**src/rtl/fetch_queue.sv**
```systemverilog
// Instruction fetch queue: credit-limited memory request issue, in-order PC tagging
// of responses, a Depth-entry {pc, data} FIFO, and redirect flush of stale responses.
module fetch_queue_chk #(
   parameter int CW    = 3,
   parameter int Depth = 4
) (
   input logic          clk_i,
   input logic          rst_ni,
   input logic          push_i,
   input logic          pop_i,
   input logic [CW-1:0] count_i
);
   localparam logic [CW-1:0] Full = CW'(Depth);

   a_no_overflow: assert property (@(posedge clk_i) disable iff (!rst_ni)
      !(push_i && !pop_i && (count_i == Full)));
endmodule

module fetch_queue #(
   parameter int              Xlen           = 32,
   parameter int              Ilen           = 32,
   parameter int              Depth          = 4,
   parameter int              MaxOutstanding = 2,
   parameter logic [Xlen-1:0] ResetPc        = '0
) (
   input  logic                       clk_i,
   input  logic                       rst_ni,
   input  logic                       redirect_i,
   input  logic [Xlen-1:0]            redirect_pc_i,
   input  logic                       mem_ready_i,
   output logic                       mem_valid_o,
   output logic [Xlen-1:0]            mem_addr_o,
   input  logic [Xlen-1:0]            mem_rdata_i,
   input  logic                       mem_rvalid_i,
   input  logic                       inst_ready_i,
   output logic                       inst_valid_o,
   output logic [Xlen-1:0]            inst_pc_o,
   output logic [Ilen-1:0]            inst_data_o,
   output logic [$clog2(Depth+1)-1:0] count_o
);
   localparam int PW = $clog2(Depth);
   localparam int CW = $clog2(Depth + 1);
   localparam int OW = $clog2(MaxOutstanding + 1);
   localparam int TW = (MaxOutstanding > 1) ? $clog2(MaxOutstanding) : 1;
   localparam logic [OW-1:0] MaxOut  = OW'(MaxOutstanding);
   localparam logic [CW:0]   DepthC  = (CW+1)'(Depth);
   localparam logic [TW-1:0] TagLast = TW'(MaxOutstanding - 1);

   logic [Xlen-1:0] fetch_pc_q, fetch_pc_d;
   logic [OW-1:0]   outstanding_q, outstanding_d;
   logic [OW-1:0]   discard_q, discard_d;
   logic [CW-1:0]   count_q, count_d;
   logic [PW-1:0]   rd_ptr_q, rd_ptr_d, wr_ptr_q, wr_ptr_d;
   logic [TW-1:0]   tag_rd_q, tag_rd_d, tag_wr_q, tag_wr_d;
   logic [Xlen-1:0] tag_mem_q  [MaxOutstanding];
   logic [Xlen-1:0] pc_mem_q   [Depth];
   logic [Ilen-1:0] data_mem_q [Depth];
   logic            accept_s, push_s, pop_s;
   logic [CW:0]     credit_s;
   logic            unused_pc_bits;

   assign unused_pc_bits = ^redirect_pc_i[1:0];
   assign mem_addr_o     = fetch_pc_q;
   assign inst_valid_o   = (count_q != '0);
   assign inst_pc_o      = pc_mem_q[rd_ptr_q];
   assign inst_data_o    = data_mem_q[rd_ptr_q];
   assign count_o        = count_q;

   // Stale in-flight requests still hold credits, so the sum bounds FIFO occupancy.
   always_comb begin
      credit_s    = (CW+1)'(outstanding_q) + (CW+1)'(count_q);
      mem_valid_o = rst_ni && !redirect_i && (outstanding_q < MaxOut) && (credit_s < DepthC);
      accept_s    = mem_valid_o && mem_ready_i;
      push_s      = mem_rvalid_i && !redirect_i && (discard_q == '0);
      pop_s       = inst_valid_o && inst_ready_i && !redirect_i;
   end

   // Next-state logic for fetch PC, request bookkeeping, tag queue and FIFO pointers.
   always_comb begin
      fetch_pc_d    = fetch_pc_q;
      outstanding_d = outstanding_q;
      discard_d     = discard_q;
      tag_wr_d      = tag_wr_q;
      tag_rd_d      = tag_rd_q;
      count_d       = count_q;
      rd_ptr_d      = rd_ptr_q;
      wr_ptr_d      = wr_ptr_q;

      if (redirect_i) begin
         fetch_pc_d = {redirect_pc_i[Xlen-1:2], 2'b00};
      end else if (accept_s) begin
         fetch_pc_d = fetch_pc_q + Xlen'(32'd4);
      end else begin
         fetch_pc_d = fetch_pc_q;
      end

      case ({accept_s, mem_rvalid_i})
         2'b10:   outstanding_d = outstanding_q + OW'(1'b1);
         2'b01:   outstanding_d = outstanding_q - OW'(1'b1);
         default: outstanding_d = outstanding_q;
      endcase

      // Every request still in flight becomes stale, including those already marked.
      if (redirect_i) begin
         discard_d = outstanding_q - OW'(mem_rvalid_i);
      end else if (mem_rvalid_i && (discard_q != '0)) begin
         discard_d = discard_q - OW'(1'b1);
      end else begin
         discard_d = discard_q;
      end

      if (accept_s) begin
         tag_wr_d = (tag_wr_q == TagLast) ? '0 : tag_wr_q + TW'(1'b1);
      end else begin
         tag_wr_d = tag_wr_q;
      end

      if (redirect_i) begin
         tag_rd_d = tag_wr_q;
      end else if (push_s) begin
         tag_rd_d = (tag_rd_q == TagLast) ? '0 : tag_rd_q + TW'(1'b1);
      end else begin
         tag_rd_d = tag_rd_q;
      end

      if (redirect_i) begin
         count_d  = '0;
         rd_ptr_d = wr_ptr_q;
         wr_ptr_d = wr_ptr_q;
      end else begin
         count_d  = count_q + CW'(push_s) - CW'(pop_s);
         rd_ptr_d = rd_ptr_q + PW'(pop_s);
         wr_ptr_d = wr_ptr_q + PW'(push_s);
      end
   end

   // Control state registers.
   always_ff @(posedge clk_i or negedge rst_ni) begin
      if (!rst_ni) begin
         fetch_pc_q    <= ResetPc;
         outstanding_q <= '0;
         discard_q     <= '0;
         count_q       <= '0;
         rd_ptr_q      <= '0;
         wr_ptr_q      <= '0;
         tag_rd_q      <= '0;
         tag_wr_q      <= '0;
      end else begin
         fetch_pc_q    <= fetch_pc_d;
         outstanding_q <= outstanding_d;
         discard_q     <= discard_d;
         count_q       <= count_d;
         rd_ptr_q      <= rd_ptr_d;
         wr_ptr_q      <= wr_ptr_d;
         tag_rd_q      <= tag_rd_d;
         tag_wr_q      <= tag_wr_d;
      end
   end

   // Tag and FIFO storage; contents are only meaningful behind the pointers.
   always_ff @(posedge clk_i) begin
      if (accept_s) begin
         tag_mem_q[tag_wr_q] <= fetch_pc_q;
      end
      if (push_s) begin
         pc_mem_q[wr_ptr_q]   <= tag_mem_q[tag_rd_q];
         data_mem_q[wr_ptr_q] <= mem_rdata_i[Ilen-1:0];
      end
   end

   fetch_queue_chk #(.CW(CW), .Depth(Depth)) u_chk (
      .clk_i   (clk_i),
      .rst_ni  (rst_ni),
      .push_i  (push_s),
      .pop_i   (pop_s),
      .count_i (count_q)
   );
endmodule

```
**config.mk**
```make
export PLATFORM = asap7
export DESIGN_NAME = fetch_queue
export DESIGN_NICKNAME = d
export VERILOG_FILES = /design/src/rtl/fetch_queue.sv
export SDC_FILE = /design/constraint.sdc
export NUM_CORES = 1
export LEC_CHECK = 0
export BUFFER_PORTS_ARGS = -buffer_cell BUFx4_ASAP7_75t_R
export CAP_MARGIN = 40
export CORE_ASPECT_RATIO = 0.5
export CORE_MARGIN = 1.5
export CORE_UTILIZATION = 37
export CORNER = TC
export DETAILED_ROUTE_END_ITERATION = 12
export PLACE_DENSITY_LB_ADDON = 0.12
export SLEW_MARGIN = 20
export SYNTH_ARGS = -nofsm -noshare
export SYNTH_HDL_FRONTEND = slang
export SYNTH_SLANG_ARGS = --single-unit
```
**constraint.sdc**
```tcl
# times in ps, capacitances in fF
create_clock -name clk_i -period 839 [get_ports clk_i]
set_input_delay 251.7 -clock clk_i [delete_from_list [all_inputs] [get_ports clk_i]]
set_output_delay 251.7 -clock clk_i [all_outputs]
set_load 2 [all_outputs]
```
==> results.md <==
- TritonCTS clock tree: built
- H-tree depth: 1
- Setup bufs post-CTS: 0
- Worst-Skew Late Latency: 89 ps
- RSZ-0062 raised after global routing: no
- Share of layout cells above drive strength 1: 26.0%
- TritonCTS Buffers: 19
- Die area: 815 sq um
- WL per Instance: 2.33 um
- I/O pins: 171
- Die Wd: 38.9 um
- Vias in the first global route: 13.6k
- GP Congestion: 0.549
- Cell Area, Placed: 253 sq um
- Power Total: 2.71 mW
- M2 wire length: 2330 um
- Total Routing Usage GR: 7.09%
- Synth Cell Area: 238 sq um
- Post-synth top cells: 341 x AO21x1, 308 x DFFHQNx1, 260 x NOR2x1, 158 x NAND2x1, 136 x INVx1
- Clock-pin slew on the worst setup and hold paths: 19 ps
- Pwr per Cell Area: 10400 nW/um^2
- Final setup fails: 0
- Max-Cap Viols: 0
- Top_reg_cell synth: DFFHQNx1
- Crit path from: rd_ptr_q[0]$_DFF_PN0_
- RR Startpoint: count_o[2]$_DFF_PN0_
- Pin slew with the least headroom to its limit: 195 ps
- Ys async rst share: 12.3%
- Initial Utilization: 37.3%
- CP Capture Type: primary output
- Synth Area per Inst: between 0.1 and 0.15 sq um
- IO Port Bufs: 164
- DRC viols: 0
- Worst setup margin: 121 ps
- Antenna Nets Post-Route: 0
- CP max FO: 86
- Post-CTS Resized: 0
- Static Leak: 206 nW
- Synth warnings: 1
- # diodes: 0
- Min-Delay Startpoint: tag_mem_q[1][20]$_DFFE_PP_
- Count leader, synth: AO21x1
- WP data required: ~590 ps
- Kind of critical path: reg -> out
- Netlist cell types: 42
- FP Rows: 66
- Mapped Cells: approximately 1.8k
- Routed wire length: 4910 um
- Synth top area share: 37.7%
- Hpwl dp: 3150 um
- Starting DRT DRC Count: 257
- M3 WL post-DR: 2150 um
- Die H: around 21 um
- Vias: 15.4k
- Final instance area: around 260 sq um
- Final Hold Fails: 0
- Setup WS pre-CTS: 184 ps
- VDD IR max: between 2 and 2.5 mV
- Worst Clk Skew: approximately 9.5 ps
- Min Hold Slack: 65.4 ps
- Max Buffers Root-to-Sink: 3
- Final period utilization: 85.5%
- Outcome: completed
- Synth-to-Final Area Change: 9.63%
- Routed wl M4: 262 um
- Synth area leaders: DFFHQNx1 38%, AO21x1 13%, NOR2x1 9.5%, DFFASRHQNx1 6.8%, NAND2x1 5.8%
- Core Region: 639 sq um
- Hold_buf cts: 0
- Tmin final: between 700 and 800 ps
- Fillcell total: ~3.3k
- Relative slew slack: 39.0%
- Via density: 7.28
- Type of the most critical hold path: reg -> reg
- Wire length of the first global-routing pass: 7480 um
- Fmax: roughly 1400 MHz
- Initial DRT Pass Iterations: 4
- Gr ovfl total: 0
- Clock root cell: BUFx8
- Sink Count: 351
- Final net count: 2004
- Largest net degree at the start of global routing: 125
- Seq cells post-synth: 351
- CP Launch Type: register
- Setup TNS Final: 0 ps
- Largest area contributor in the netlist: DFFHQNx1
- Post-synthesis sequential area ratio: 44.5%
- Max-slew violations: 0
- CP arrival: 466 ps
==> worst max-delay path, stage by stage, from the launching register on <==
cell and delay, ps:
DFFASRHQNx1 139, BUFx10 70, OR2x2 49, OAI21x1 12, AO21x1 26, BUFx4 28
==> cell type report <==
| cell class | instances | area, sq um | area share, % |
|---|---|---|---|
| repair buffers | 190 | 21.0 | 8.03 |
| clock inverters | 2 | 0.190 | 0.0725 |
| tie cells | 47 | 2.06 | 0.787 |
| inverters | 137 | 6.07 | 2.32 |
| clock buffers | 30 | 7.39 | 2.83 |
| flip-flops and latches | 351 | 106 | 40.6 |
| well taps | 166 | 4.84 | 1.85 |
| multi-input cells | 1187 | 114 | 43.5 |
==> path summary, 6_finish.rpt <==
path	slack [ps]	cells past startpoint	end
min in group asynchronous	169	1	mem_addr_o[28]$_DFFE_PN0P_
max	121	5	inst_data_o[18]
min reg2reg	65	2	tag_mem_q[1][20]$_DFFE_PP_
max reg2reg	446	7	tag_mem_q[0][23]$_DFFE_PP_
max in group asynchronous	614	1	wr_ptr_q[0]$_DFFE_PN0N_
min	65	2	tag_mem_q[1][20]$_DFFE_PP_
==> cell usage in the layout (no fill, tap or decap), types with 3 or more instances in the layout <==
master and instances:
INVx1 134, OR2x2 68, BUFx8 3, AO22x1 8, BUFx3 11, AO31x2 3
OAI21x1 68, NAND2x1 158, OR3x1 19, INVx3 3, OR5x1 5, AND4x1 5
AO21x1 341, BUFx10 9, TIELOx1 4, NOR2x1 260, BUFx6f 4, XNOR2x2 20
BUFx2 3, BUFx16f 19, DFFHQNx1 308, OR4x1 13, OA211x2 63, NOR3x1 5
OA21x2 97, TIEHIx1 43, AO32x1 5, OA31x2 3, AND3x1 8, AND2x2 22
DFFASRHQNx1 43, BUFx4 164, BUFx4f 3
==> stage by stage <==
step                      util (%)  std cells
after floorplan                  -       1857
after detailed placement      39.6       2076
after global routing          40.9       2110
after global placement        39.5       2073
after CTS                     40.8       2108
final                         40.9       2110
==> per-layer routing <==
metal | share of wire [%] | GRT usage (%)
M7 | 0 | 0
M5 | 3.4 | 1.39
M2 | 47 | 18.6
M3 | 44 | 13.2
M6 | 0 | 0
M4 | 5.3 | 1.46
==> cell families (layout without fill, tap and decap cells) <==
kind of cell	Yosys count	count (layout)	share of synthesized area (%)
AO/OA/AOI/OAI	595	595	24.8
other	2	47	0.0367
AND/OR/NAND/NOR	569	569	21.4
buffers and inverters	272	359	7.76
adder cells (fa/ha/maj)	1	1	0.0856
XOR/XNOR	22	22	1.49
flip-flops	351	351	44.5
==> registers in the layout (all words and copies together) (netlist names) <==
signal         count
wr_ptr_q           2
count_o            3
tag_rd_q           1
mem_addr_o        30
data_mem_q       128
rd_ptr_q           2
pc_mem_q         120
tag_mem_q         60
tag_wr_q           1
outstanding_q      2
discard_q          2
==> where the power goes <==
part	leakage, nW	internal, mW	switching (mW)
combinational	117	0.696	0.537
clock	11.5	0.184	0.172
sequential	77.9	0.924	0.195
Power figures use the tool's default switching activity.
